**src/rtl/ram_lru_reader.sv**
```systemverilog
// ram_lru_reader
// Consumer-side sequencer for the triple-buffered LRU pixel RAM. A start
// pulse scans one buffer: read addresses 0..DEPTH-1 are issued against the
// RAM read port, and returning words are passed through a small
// first-word-fall-through skid FIFO onto a valid/ready stream. When the last
// word has been accepted downstream, read_done pulses for one cycle so the
// LRU block can swap in the freshest buffer. One GUARD cycle follows before
// a new start is honoured.
//
// Ports
//   clk, nrst       clock, asynchronous active-low reset
//   start_i         single-cycle scan request (honoured in IDLE only)
//   read_addr_o     RAM read address (holds last issued address when idle)
//   read_data_i     RAM read data, valid RD_LATENCY cycles after the address
//   read_done_o     one-cycle pulse: buffer fully consumed
//   out_data_o      pixel word to downstream
//   out_valid_o     out_data_o valid
//   out_ready_i     downstream accepts on out_valid_o & out_ready_i
//   busy_o          scan in progress (FETCH or DRAIN)
//   overrun_cnt_o   (only with RAM_READER_OVERRUN_EN defined) saturating
//                   count of start pulses seen outside IDLE
//
// Optional feature macro: RAM_READER_OVERRUN_EN
module ram_lru_reader #(
    parameter int ADDR_W     = 7,
    parameter int DATA_W     = 24,
    parameter int DEPTH      = 128,
    parameter int RD_LATENCY = 1,
    parameter int FIFO_DEPTH = RD_LATENCY + 2
) (
    input  logic              clk,
    input  logic              nrst,
    input  logic              start_i,
    output logic [ADDR_W-1:0] read_addr_o,
    input  logic [DATA_W-1:0] read_data_i,
    output logic              read_done_o,
    output logic [DATA_W-1:0] out_data_o,
    output logic              out_valid_o,
    input  logic              out_ready_i,
    output logic              busy_o
`ifdef RAM_READER_OVERRUN_EN
    ,
    output logic [15:0]       overrun_cnt_o
`endif
);

    localparam int CNT_W = $clog2(FIFO_DEPTH) + 1;
    localparam int PTR_W = $clog2(FIFO_DEPTH);
    localparam int AW1   = ADDR_W + 1;
    localparam int CW1   = CNT_W + 1;

    localparam logic [AW1-1:0]   LAST_ADDR  = AW1'(DEPTH - 1);
    localparam logic [CNT_W-1:0] FIFO_FULL  = CNT_W'(FIFO_DEPTH);
    localparam logic [CW1-1:0]   CREDIT_LIM = CW1'(FIFO_DEPTH);
    localparam logic [PTR_W-1:0] PTR_LAST   = PTR_W'(FIFO_DEPTH - 1);

    typedef enum logic [2:0] {
        S_IDLE  = 3'd0,
        S_FETCH = 3'd1,
        S_DRAIN = 3'd2,
        S_DONE  = 3'd3,
        S_GUARD = 3'd4
    } state_t;

    state_t               state_q, state_d;
    logic [AW1-1:0]       addr_cnt_q, addr_cnt_d;
    logic [ADDR_W-1:0]    last_addr_q, last_addr_d;
    logic [RD_LATENCY-1:0] tag_q, tag_d;
    logic [CNT_W-1:0]     in_flight_q, in_flight_d;
    logic [CNT_W-1:0]     fifo_cnt_q, fifo_cnt_d;
    logic [PTR_W-1:0]     wr_ptr_q, wr_ptr_d;
    logic [PTR_W-1:0]     rd_ptr_q, rd_ptr_d;
    logic [DATA_W-1:0]    fifo_mem_q [FIFO_DEPTH];
    logic                 busy_q, busy_d;
    logic                 read_done_q, read_done_d;

    logic                 credit_s;
    logic                 issue_s;
    logic                 last_issue_s;
    logic                 push_s;
    logic                 empty_s;
    logic                 full_s;
    logic                 out_valid_s;
    logic [DATA_W-1:0]    out_data_s;
    logic                 pop_s;
    logic                 pop_fifo_s;
    logic                 store_s;

    // Circular pointer increment for a FIFO whose depth need not be a power of two.
    function automatic logic [PTR_W-1:0] ptr_inc(input logic [PTR_W-1:0] p);
        if (p == PTR_LAST) begin
            return {PTR_W{1'b0}};
        end else begin
            return p + PTR_W'(1);
        end
    endfunction

    // Issue credit, RAM-return tagging and the fall-through stream interface.
    always_comb begin
        push_s       = tag_q[RD_LATENCY-1];
        empty_s      = (fifo_cnt_q == {CNT_W{1'b0}});
        full_s       = (fifo_cnt_q == FIFO_FULL);
        // Reads in flight reserve FIFO space so a returning word always has a slot.
        credit_s     = ({1'b0, in_flight_q} + {1'b0, fifo_cnt_q}) < CREDIT_LIM;
        issue_s      = (state_q == S_FETCH) && credit_s;
        last_issue_s = issue_s && (addr_cnt_q == LAST_ADDR);
        // A word returning into an empty FIFO is presented in the same cycle.
        out_valid_s  = !empty_s || push_s;
        if (!empty_s) begin
            out_data_s = fifo_mem_q[rd_ptr_q];
        end else if (push_s) begin
            out_data_s = read_data_i;
        end else begin
            out_data_s = {DATA_W{1'b0}};
        end
        pop_s      = out_valid_s && out_ready_i;
        pop_fifo_s = pop_s && !empty_s;
        // A word that bypasses straight to an accepting sink is never stored.
        store_s    = push_s && !(empty_s && pop_s);
    end

    // Next-state for FIFO pointers, occupancy, in-flight count and tag pipe.
    always_comb begin
        wr_ptr_d    = wr_ptr_q;
        rd_ptr_d    = rd_ptr_q;
        in_flight_d = in_flight_q;
        fifo_cnt_d  = fifo_cnt_q;
        tag_d       = {RD_LATENCY{1'b0}};

        if (store_s) begin
            wr_ptr_d = ptr_inc(wr_ptr_q);
        end else begin
            wr_ptr_d = wr_ptr_q;
        end

        if (pop_fifo_s) begin
            rd_ptr_d = ptr_inc(rd_ptr_q);
        end else begin
            rd_ptr_d = rd_ptr_q;
        end

        if (issue_s && !push_s) begin
            in_flight_d = in_flight_q + CNT_W'(1);
        end else if (!issue_s && push_s) begin
            in_flight_d = in_flight_q - CNT_W'(1);
        end else begin
            in_flight_d = in_flight_q;
        end

        if (store_s && !pop_fifo_s) begin
            fifo_cnt_d = fifo_cnt_q + CNT_W'(1);
        end else if (!store_s && pop_fifo_s) begin
            fifo_cnt_d = fifo_cnt_q - CNT_W'(1);
        end else begin
            fifo_cnt_d = fifo_cnt_q;
        end

        tag_d[0] = issue_s;
        for (int i = 1; i < RD_LATENCY; i++) begin
            tag_d[i] = tag_q[i-1];
        end
    end

    // Address counter and the address held on the RAM port between issues.
    always_comb begin
        addr_cnt_d  = addr_cnt_q;
        last_addr_d = last_addr_q;
        if ((state_q == S_IDLE) && start_i) begin
            addr_cnt_d  = {AW1{1'b0}};
            last_addr_d = {ADDR_W{1'b0}};
        end else if (issue_s) begin
            addr_cnt_d  = addr_cnt_q + AW1'(1);
            last_addr_d = addr_cnt_q[ADDR_W-1:0];
        end else begin
            addr_cnt_d  = addr_cnt_q;
            last_addr_d = last_addr_q;
        end
    end

    // Scan sequencer next state plus registered status outputs.
    always_comb begin
        state_d = state_q;
        case (state_q)
            S_IDLE: begin
                if (start_i) begin
                    state_d = S_FETCH;
                end else begin
                    state_d = S_IDLE;
                end
            end
            S_FETCH: begin
                if (last_issue_s) begin
                    state_d = S_DRAIN;
                end else begin
                    state_d = S_FETCH;
                end
            end
            S_DRAIN: begin
                // Every address has been issued, so nothing in flight and an
                // empty FIFO means the final word has already been accepted.
                if ((in_flight_q == {CNT_W{1'b0}}) && empty_s) begin
                    state_d = S_DONE;
                end else begin
                    state_d = S_DRAIN;
                end
            end
            S_DONE:  state_d = S_GUARD;
            S_GUARD: state_d = S_IDLE;
            default: state_d = S_IDLE;
        endcase
        busy_d      = (state_d == S_FETCH) || (state_d == S_DRAIN);
        read_done_d = (state_d == S_DONE);
    end

    // Control and status registers.
    always_ff @(posedge clk or negedge nrst) begin
        if (!nrst) begin
            state_q     <= S_IDLE;
            addr_cnt_q  <= {AW1{1'b0}};
            last_addr_q <= {ADDR_W{1'b0}};
            tag_q       <= {RD_LATENCY{1'b0}};
            in_flight_q <= {CNT_W{1'b0}};
            fifo_cnt_q  <= {CNT_W{1'b0}};
            wr_ptr_q    <= {PTR_W{1'b0}};
            rd_ptr_q    <= {PTR_W{1'b0}};
            busy_q      <= 1'b0;
            read_done_q <= 1'b0;
        end else begin
            state_q     <= state_d;
            addr_cnt_q  <= addr_cnt_d;
            last_addr_q <= last_addr_d;
            tag_q       <= tag_d;
            in_flight_q <= in_flight_d;
            fifo_cnt_q  <= fifo_cnt_d;
            wr_ptr_q    <= wr_ptr_d;
            rd_ptr_q    <= rd_ptr_d;
            busy_q      <= busy_d;
            read_done_q <= read_done_d;
        end
    end

    // Skid FIFO storage.
    always_ff @(posedge clk or negedge nrst) begin
        if (!nrst) begin
            for (int i = 0; i < FIFO_DEPTH; i++) begin
                fifo_mem_q[i] <= {DATA_W{1'b0}};
            end
        end else if (store_s) begin
            fifo_mem_q[wr_ptr_q] <= read_data_i;
        end else begin
            fifo_mem_q <= fifo_mem_q;
        end
    end

`ifdef RAM_READER_OVERRUN_EN
    logic [15:0] overrun_q;

    // Saturating count of start pulses that arrive while a scan is not idle.
    always_ff @(posedge clk or negedge nrst) begin
        if (!nrst) begin
            overrun_q <= 16'h0000;
        end else if (start_i && (state_q != S_IDLE) && (overrun_q != 16'hFFFF)) begin
            overrun_q <= overrun_q + 16'h0001;
        end else begin
            overrun_q <= overrun_q;
        end
    end

    assign overrun_cnt_o = overrun_q;
`endif

    assign read_addr_o = issue_s ? addr_cnt_q[ADDR_W-1:0] : last_addr_q;
    assign out_valid_o = out_valid_s;
    assign out_data_o  = out_data_s;
    assign read_done_o = read_done_q;
    assign busy_o      = busy_q;

    ram_lru_reader_chk #(
        .CNT_W      (CNT_W),
        .FIFO_DEPTH (FIFO_DEPTH)
    ) u_chk (
        .clk        (clk),
        .nrst       (nrst),
        .push_i     (push_s),
        .full_i     (full_s),
        .fifo_cnt_i (fifo_cnt_q)
    );

endmodule

// ram_lru_reader_chk
// Invariant checks for the reader's skid FIFO: no word may return into a
// full FIFO, and occupancy never exceeds its depth.
// Ports: clk, nrst, push_i (word returning from RAM), full_i (FIFO full),
// fifo_cnt_i (current occupancy).
module ram_lru_reader_chk #(
    parameter int CNT_W      = 3,
    parameter int FIFO_DEPTH = 3
) (
    input  logic             clk,
    input  logic             nrst,
    input  logic             push_i,
    input  logic             full_i,
    input  logic [CNT_W-1:0] fifo_cnt_i
);

    localparam logic [CNT_W-1:0] CNT_MAX = CNT_W'(FIFO_DEPTH);

    a_no_overflow: assert property (@(posedge clk) disable iff (!nrst) !(push_i && full_i));
    a_cnt_bound:   assert property (@(posedge clk) disable iff (!nrst) fifo_cnt_i <= CNT_MAX);

endmodule

```
**config.mk**
```make
export PLATFORM = asap7
export DESIGN_NAME = ram_lru_reader
export DESIGN_NICKNAME = d
export VERILOG_FILES = /design/src/rtl/ram_lru_reader.sv
export SDC_FILE = /design/constraint.sdc
export NUM_CORES = 1
export LEC_CHECK = 0
export BUFFER_PORTS_ARGS = -buffer_cell BUFx2_ASAP7_75t_R
export CORE_ASPECT_RATIO = 1.25
export CORE_UTILIZATION = 40
export CORNER = BC
export CTS_BUF_LIST = BUFx8_ASAP7_75t_R BUFx16f_ASAP7_75t_R
export CTS_CLUSTER_DIAMETER = 8
export DETAILED_ROUTE_END_ITERATION = 12
export GPL_TIMING_DRIVEN = 1
export PLACE_DENSITY = 0.63
export SYNTH_ARGS = -nofsm -noshare
export SYNTH_HDL_FRONTEND = slang
export SYNTH_SLANG_ARGS = --single-unit
```
**constraint.sdc**
```tcl
# times in ps, capacitances in fF
create_clock -name clk -period 380 [get_ports clk]
set_input_delay 19 -clock clk [delete_from_list [all_inputs] [get_ports clk]]
set_output_delay 19 -clock clk [all_outputs]
set_load 1 [all_outputs]
```
### After elaboration in Yosys (flattened, before gate mapping)

Index checks and enable logic that the tools add are counted.

* flip-flop bits (word level): 103
* bits of input ports: 28
* output and inout bits: 34
* word-level logic and storage cells: 85

* add/sub/neg operators: 8
* order comparisons: 4
* equal/unequal tests: 9
* mux-type cells: 22
* bitwise logic cells: 2
* reductions and logical operators: 27

Operators by type and width (count)
* 24-bit two-way mux: 5
* 72-bit bitwise mux: 1
* 24-bit binary-select mux with 2-bit select: 1
* 24-bit demux with 2-bit select: 1
* 8-bit two-way mux: 2
* 7-bit two-way mux: 2
* 1-bit logical AND: 13
* 3-bit by 2-bit equality test with 1-bit output, second input constant: 4
* 3-bit two-way mux: 4
* 3-bit one-hot mux with 4 select lines: 1
* 3-bit zero test: 3
* 8-bit by 1-bit adder with 8-bit output, second input constant: 1
* 8-bit by 7-bit equality test with 1-bit output, second input constant: 1
* 3-bit by 1-bit adder with 3-bit output, second input constant: 2
* 3-bit by 1-bit equality test with 1-bit output, second input constant: 2
* 3-bit >= comparator, second input constant: 2
* 1-bit zero test: 6
* 2-bit two-way mux: 3
* 2-bit NOT with 3-bit output: 2
* 2-bit nonzero test: 3
* 3-bit by 1-bit subtractor with 3-bit output, second input constant: 2
* 2-bit by 1-bit adder with 2-bit output, second input constant: 2
* 3-bit by 3-bit adder with 4-bit output: 1
* 2-bit equality test, second input constant: 2
* 4 further kinds: 6

### Longest topological paths before layout

Gate-level depths: netlist (run 1).

* word-level depth: 11
* depth in mapped cells: 8
* mapped depth without buffers: 7

### Worst setup path after synthesis (run 1)

No wires, ideal clock.

* path kind: reg-to-reg
* from: reg fifo_cnt_q[1]
* to: reg in_flight_q[1]
* setup time: 14.8 ps
* arrival: 240.6 ps
* required time: 365.2 ps
* path slack: 124.6 ps
* cell stages (with the launch flop): 9
* clock period less this slack: 255.4 ps
* cell sequence: DFFASRHQNx1 -> OA211x2 -> NAND2x1 -> BUFx2 -> OR3x1 -> FAx1 -> NAND2x1 -> AO32x1 -> OA211x2

* cells in the longest elaborated chain, start to end: 6

Ends and longest elaborated chain
* start: declaration: RTL line 70 `logic [CNT_W-1:0] fifo_cnt_q, fifo_cnt_d;`
* start signal: assignment: RTL line 223 `fifo_cnt_q <= {CNT_W{1'b0}};`
* start signal: assignment: RTL line 234 `fifo_cnt_q <= fifo_cnt_d;`
* 3-bit by 3-bit adder with 4-bit output (*): RTL line 104 `credit_s = ({1'b0, in_flight_q} + {1'b0, fifo_cnt_q}) < CREDIT_LIM;`
* 4-bit by 2-bit < comparator with 1-bit output (*): RTL line 104
* 1-bit logical AND (*): RTL line 105 `issue_s = (state_q == S_FETCH) && credit_s;`
* 1-bit zero test: RTL line 144 `end else if (!issue_s && push_s) begin`
* 1-bit logical AND: RTL line 144
* 2-bit nonzero test (no source line)
* end signal: assignment: RTL line 222 `in_flight_q <= {CNT_W{1'b0}};`
* end signal: assignment: RTL line 233 `in_flight_q <= in_flight_d;`
* end: declaration: RTL line 69 `logic [CNT_W-1:0] in_flight_q, in_flight_d;`

Every way passes the cells marked *; elsewhere a longest branch is shown, timed or not.
A chain may end at the register's enable or synchronous reset.

### Worst setup path after layout (run 1)

Same ends and word-level chain as after synthesis.

==> reports/results.txt, run 1 <==
CP max stage cell - DFFASRHQNx1
M3 wire len - 931 um
Pwr Density - 23200 nW/um2
Row count - 59
1st-iter DRT viols - 140
Gr ovfl total - 0
Switching power - 819 uW
Min cycle time layout - 273 ps
Clk_skew - 2.91 ps
Largest stage delay, worst path - 64 ps
Largest net degree at the start of global routing - 71
# port buffers - 61
Seq/Total Area, Yosys - 47.0%
Core ar. - 205 um2
Overall global routing resource usage - 7.93%
CP cell instances - AO22x1, NAND2x1, OR3x1, FAx1, NAND2x1, AO32x1, OA211x2
Post-synthesis instance total - 573
Worst min path class - input port to asynchronous set/reset pin
Chip Height - 18.1 um
Initial Util - 40.6%
Synthesized area - 83.1 um2
CP Launch Type - flip-flop
Clock tree sinks - 103
Highest clock rate - 3660 MHz
Worst path required time - 408 ps
Via density - 6.89
# diodes - 0
Die area - 270 um2
WL M4 - 112 um
CTS tree - built
Library cells used by synthesis - 35
Critical path capture point type - flip-flop
Routed len/inst - 2.01 um
Die Wd - 14.9 um
Root Buffer - BUFx8
Maxcap violations - 0
Final std cells w/o fill - 862
Clk Latency, worst-skew pair - 43 ps
Pint - 1430 uW
Post-Place Cells - 820
Final Cycle Share - 72.0%
Num CTS Buffers - 9
Max clock buf depth - 2
Setup CP Type - flip-flop to flip-flop
Vias in the first global route - 5715
Worst-Margin Slew - 162 ps
CP delay by family, top - compound AO/OA/AOI/OAI gates
Hold Vio Cnt, Final - 0
Top cell by count, worst path - NAND2x1
Post-CTS Setup Inserts - 0
Drt pass-1 iters - 4
Post-synth top area cell - DFFASRHQNx1
Logic pwr share - 49.7%
Htree depth - 3
Final setup viols - 0
Global-route wire length before repair - 2790 um
WL M2 - 636 um
Most frequent cells in the layout - DFFASRHQNx1 (103), TIEHIx1 (103), NAND2x1 (98), BUFx2 (87), OA21x2 (75)
Post-CTS Hold Fix Bufs - 26
RSZ-0062 raised after global routing - false
CP Max Fanout - 11
Leading post-synthesis cells by cell area - DFFASRHQNx1 (47%), NAND2x1 (10%), OA21x2 (9.2%), AO21x1 (4.8%), AND3x1 (4.1%)
Yosys top cell area share - 47.0%
Ratio of cells with drive above 1 in the final layout - 29.8%
DR DRC count - 0
Routed WL - 1730 um
Nets@finish - 769
Part of the power in registers - 38.4%
Status - complete, no violations
Slew Limit Fails - 0
Routability cong. - 0.549
Peak VDD IR - 4.70 mV
Switching Fraction - 36.5%
Power share of the clock group - 11.9%
P&R area growth vs syn - 16.6%
Yosys Warn Count - 1
DP HPWL - 1110 um
Buf/Inv on CP - 0
Setup TNS Final - 0 ps
Post-cts resize count - 0
WP data arrival - 302 ps
Pleak - 0.0465 uW
Synth Area per Inst - 0.145 um2
Post-DRT Antenna Nets - 0
Worst-path clk slew - 15 ps
Flops & latches, synth - 103
Via count - 5935
Io pins - 62
Slew headroom - 49.4%
-- synthesized netlist by cell type (all sizes together) --
library cell,n
AND2,18
AND3,39
AND4,5
AND5,6
AO21,47
AO22,1
AO31,1
AO32,12
AOI21,9
AOI211,8
BUF,45
DFFASRHQN,103
FA,2
INV,30
NAND2,100
NAND3,1
NOR2,12
NOR3,2
OA21,75
OA211,4
OAI21,18
OR2,3
OR3,19
OR4,7
OR5,2
TIEHI,1
XNOR2,2
XOR2,1
-- state kept, by name (all words and copies together), names as in the netlist --
| signal | count |
|---|---|
| last_addr_q | 7 |
| rd_ptr_q | 2 |
| push_s | 1 |
| fifo_mem_q | 72 |
| addr_cnt_q | 8 |
| read_done_o | 1 |
| wr_ptr_q | 2 |
| busy_o | 1 |
| state_q | 3 |
| fifo_cnt_q | 3 |
| in_flight_q | 3 |
-- power groups by stage --
stage | sequential, uW | clock [uW] | combinational, uW
after floorplan | 839 | 0 | 927
after global placement | 868 | 0 | 1110
after detailed placement | 872 | 0 | 1110
after CTS | 862 | 273 | 1130
after global routing | 876 | 284 | 1170
final | 862 | 267 | 1120
-- kinds of logic after synthesis --
kind of cell | count (synthesis) | synth area share (%)
xor gates and xnor gates | 3 | 0.579
DFF | 103 | 47.0
AOI/OAI and AO/OA | 175 | 22.3
and+or+nand+nor | 214 | 23.5
adders and majority gates | 2 | 0.491
other | 1 | 0.0526
buffers and inverters | 75 | 6.00
-- routing by layer --
| layer | vias to the layer above | GRT usage (%) | share of wire [%] |
|---|---|---|---|
| M7 | - | 0 | 0 |
| M6 | 0 | 0 | 0 |
| M5 | 0 | 2.56 | 3.0 |
| M4 | 57 | 1.62 | 6.5 |
| M3 | 293 | 17.8 | 54 |
| M2 | 3392 | 16.4 | 37 |
| M1 | 2193 | - | - |
-- per-stage QoR --
step           worst slack (ps)  cell area [um2]  hold WS (ps)  util, %  power [uW]
2_1_floorplan               125             87.6          2.10        -        1770
3_3_place_gp                118             92.8          39.1     45.3        1970
3_5_place_dp                114             92.8          39.3     45.3        1990
4_1_cts                     105             96.9          3.61     47.3        2260
5_1_grt                    94.9             96.9          1.33     47.3        2330
6_report                    107             96.9          3.23     47.3        2250
-- final timing paths --
kind | cells after the start | slack, ps | start | endpoint
max in group asynchronous | 3 | 294 | nrst | fifo_mem_q[26]$_DFFE_PN0P_
min reg2reg | 1 | 41 | wr_ptr_q[1]$_DFFE_PN0P_ | wr_ptr_q[1]$_DFFE_PN0P_
min | 2 | 3 | nrst | fifo_mem_q[5]$_DFFE_PN0P_
max reg2reg | 7 | 107 | fifo_cnt_q[1]$_DFFE_PN0P_ | in_flight_q[1]$_DFFE_PN0P_
max | 7 | 107 | fifo_cnt_q[1]$_DFFE_PN0P_ | in_flight_q[1]$_DFFE_PN0P_
min in group clk | 3 | 5 | read_data_i[3] | fifo_mem_q[51]$_DFFE_PN0P_
-- final cells by class --
type / count / area, um2
fillers: 1042 / 108
flip-flops and latches: 103 / 39.0
multi-input cells: 394 / 39.0
repair buffers: 98 / 7.42
tie cells: 103 / 4.51
well taps: 118 / 3.44
clock buffers: 9 / 1.57
inverters: 30 / 1.31
clock inverters: 7 / 0.569
Power figures use the tool's default switching activity.
==> inputs of run 2 (changes only) <==
ABC_AREA = 1   (was unset)
PLACE_DENSITY = 0.65   (was 0.63)
clock period = 240 ps   (was 380 ps; I/O delays follow)
==> run 2 against run 1 <==
Effect of this change:
- the flow now finishes with violations (negative hold slack)
- sequential share of layout area decreased by 1.7 points
- routed wire length fell by 7.5%
- synthesized cell count decreased by 1.9%
- die area decreased by 1.5%
- critical endpoint is now out_data_o[19]
- largest cell class unchanged
- highest routed layer unchanged
==> reports/results.txt, run 2 <==
Worst path required time - 228 ps (was 408 ps)
Final setup viols - 0 (unchanged)
Clk_skew - 2.81 ps (was 2.91 ps)
Ratio of cells with drive above 1 in the final layout - 31.3% (was 29.8%)
Maxcap violations - 0 (unchanged)
1st-iter DRT viols - 121 (was 140)
Highest clock rate - 4340 MHz
CP Max Fanout - 9 (was 11)
Overall global routing resource usage - 7.61% (was 7.93%)
Min cycle time layout - 230 ps
Max reg flops - 72 (unchanged)
WP data arrival - 218 ps (was 302 ps)
Pwr Density - 34400 nW/um2 (was 23200 nW/um2)
Buf/Inv on CP - 2 (was 0)
Vias in the first global route - 5507 (was 5715)
Synth top cells by count - DFFASRHQNx1 (103), INVx1 (93), NAND2x1 (66), OA21x2 (64), NOR2x1 (61) (was DFFASRHQNx1 (103), NAND2x1 (98), OA21x2 (75), AO21x1 (46), AND3x1 (39))
Flops & latches, synth - 103 (unchanged)
CP cell instances - NAND2x2, BUFx3, NOR2x1, AOI221x1, OAI22x1, BUFx2 (was AO22x1, NAND2x1, OR3x1, FAx1, NAND2x1, AO32x1, OA211x2)
Leading post-synthesis cells by cell area - DFFASRHQNx1 (48%), OA21x2 (8.0%), NAND2x1 (7.1%), NOR2x1 (6.5%), INVx1 (5.0%) (was DFFASRHQNx1 (47%), NAND2x1 (10%), OA21x2 (9.2%), AO21x1 (4.8%), AND3x1 (4.1%))
Nets@finish - 815 (was 769)
Yosys top cell area share - 47.8% (was 47.0%)
Clock tree sinks - 103 (unchanged)
Htree depth - 3 (unchanged)
Most common library cell in the layout ignoring fill and taps - BUFx2
Worst-path clk slew - 15 ps (about the same)
Main synth FF type - DFFASRHQNx1 (unchanged)
Drt pass-1 iters - 4 (unchanged)
CP max stage cell - DFFASRHQNx1 (unchanged)
Pleak - 0.0468 uW (was 0.0465 uW)
Post-route cell area - 101 um2 (was 96.9 um2)
Most frequent cells in the layout - BUFx2 (112), DFFASRHQNx1 (103), TIEHIx1 (103), INVx1 (94) (was DFFASRHQNx1 (103), TIEHIx1 (103), NAND2x1 (98), BUFx2 (87), OA21x2 (75))
Routability cong. - 0.576 (was 0.549)
# port buffers - 61 (unchanged)
Slew Limit Fails - 0 (unchanged)
Io pins - 62 (unchanged)
Library cells used by synthesis - 25 (was 35)
Via count - 5713 (was 5935)
Post-synthesis instance total - 562 (was 573)
Yosys Warn Count - 1 (unchanged)
Reg with most FFs - fifo_mem_q (unchanged)
Seq/Total Area, Yosys - 47.8% (was 47.0%)
CP Launch Type - flip-flop (unchanged)
Worst min path class - input port to asynchronous set/reset pin (unchanged)
DP HPWL - 1090 um (was 1110 um)
Die area - 266 um2 (was 270 um2)
# diodes - 0 (unchanged)
DR DRC count - 0 (unchanged)
Final Cycle Share - 96.0%
Synth Area per Inst - 0.145 um2 (about the same)
Num CTS Buffers - 9 (unchanged)
Post-DRT Antenna Nets - 0 (unchanged)
Row count - 58 (was 59)
Clk Latency, worst-skew pair - 43 ps (about the same)
Max clock buf depth - 2 (unchanged)
Gr ovfl total - 0 (unchanged)
Post-synth top area cell - DFFASRHQNx1 (unchanged)
Filler instances - 1016 (was 1042)
Largest stage delay, worst path - 57 ps (was 64 ps)
Via density - 6.31 (was 6.89)
Global-route wire length before repair - 2630 um (was 2790 um)
Hold Vio Cnt, Final - 4 (was 0)
Routed WL - 1600 um (was 1730 um)
Biggest regs - fifo_mem_q: 72 flops, addr_cnt_q: 8 flops, last_addr_q: 7 flops (unchanged)
Most frequent cell after synthesis - DFFASRHQNx1 (unchanged)
Overall Power - 3480 uW (was 2250 uW)
Setup CP Type - flip-flop to primary output (was flip-flop to flip-flop)
P&R area growth vs syn - 23.7% (was 16.6%)
Slew headroom - 50.0% (was 49.4%)
Peak VDD IR - 7.55 mV (was 4.70 mV)
RSZ-0062 raised after global routing - false (unchanged)
Largest net degree at the start of global routing - 65 (was 71)
Worst-Margin Slew - 160 ps (was 162 ps)
Failing checks - negative hold slack
Hold_ws - -4.59 ps (was 3.23 ps)
Status - finished with violations (was complete, no violations)
Post-Route Utilization - 50.6% (was 47.3%)
Synthesized area - 81.7 um2 (was 83.1 um2)
Root Buffer - BUFx8 (unchanged)
CP delay by family, top - flip-flops (was compound AO/OA/AOI/OAI gates)
Dpl cell area - 93.8 um2 (was 92.8 um2)
CTS tree - built (unchanged)
Routed len/inst - 1.77 um (was 2.01 um)
Die Wd - 14.8 um (was 14.9 um)
Initial Util - 40.9% (was 40.6%)
Critical path capture point type - primary output (was flip-flop)
Share of async-settable or async-resettable flops after synthesis - 100% (unchanged)
Chip Height - 18.0 um (was 18.1 um)
Core ar. - 200 um2 (was 205 um2)
run 2: worst register-to-register path: cells and delay by family (launching register included):
kind | cells | stage delay [ps]
AOI/OAI and AO/OA | 1 | 14
DFF | 1 | 44
and+or+nand+nor | 4 | 49
adders and majority gates | 1 | 40
buffers and inverters | 4 | 65
run 2: power breakdown:
| part | leakage (uW) | internal, uW | switching [uW] |
|---|---|---|---|
| Sequential | 0.0120 | 984 | 194 |
| Clock | 0.00182 | 201 | 227 |
| Combinational | 0.0330 | 928 | 940 |
| Total | 0.0468 | 2110 | 1360 |
run 2: kinds of logic after synthesis:
group	Yosys count	share of synthesized area, %
other	1	0.0535
and+or+nand+nor	155	17.3
adders and majority gates	2	0.500
buffers and inverters	124	7.96
DFF	103	47.8
xor gates and xnor gates	5	0.981
AOI/OAI and AO/OA	172	25.4
run 2: final cells by class:
class                      instances  area [um2]  share of cell area (%)
tap                              116        3.38                    3.35
clock inverter                     6       0.437                   0.433
timing repair buffer             141        11.0                    10.9
inverter                          93        4.08                    4.04
tie                              103        4.51                    4.46
multi-input combinational        334        36.8                    36.4
clock buffer                      10        1.75                    1.73
sequential                       103        39.0                    38.6
run 2: stage by stage:
| step | setup slack (ps) | hold slack [ps] | instances | TNS, ps |
|---|---|---|---|---|
| finish | 9.60 | -4.59 | 906 | 0 |
| global route | 1.69 | 1.06 | 906 | 0 |
| CTS | -0.690 | 2.09 | 905 | -1.32 |
| detailed placement | 1.13 | 31.1 | 830 | 0 |
| global placement | 5.65 | 31.0 | 830 | 0 |
| floorplan | 21.5 | -4.90 | 664 | 0 |
run 2: worst paths after layout:
path	startpoint	endpoint	slack, ps	cells after the start
worst max register to register	fifo_cnt_q[1]$_DFFE_PN0P_	in_flight_q[1]$_DFFE_PN0P_	13	10
max in group asynchronous	nrst	fifo_mem_q[24]$_DFFE_PN0P_	182	4
min in group clk	start_i	addr_cnt_q[0]$_DFFE_PN0P_	6	4
worst min register to register	fifo_mem_q[28]$_DFFE_PN0P_	fifo_mem_q[28]$_DFFE_PN0P_	48	2
worst max-delay path	rd_ptr_q[1]$_DFFE_PN0P_	out_data_o[19]	10	6
worst min-delay path	nrst	fifo_mem_q[59]$_DFFE_PN0P_	-5	3
run 2: metal layers:
layer	routed length [um]	share of wire, %	vias to the layer above	track usage (%)
M1	-	-	2156	-
M2	576	36	3227	16.9
M3	860	54	297	16.5
M4	136	8.5	33	2.06
M5	31	1.9	0	1.57
M6	0	0	0	0
M7	0	0	-	0
run 2: timing repair:
action                                 CTS  global route
endpoints found under the hold margin  156             0
setup endpoints to repair               12            32
setup buffers                            8             1
hold buffers                            51             0
pin swaps                                2             1
resized for setup                        3            11
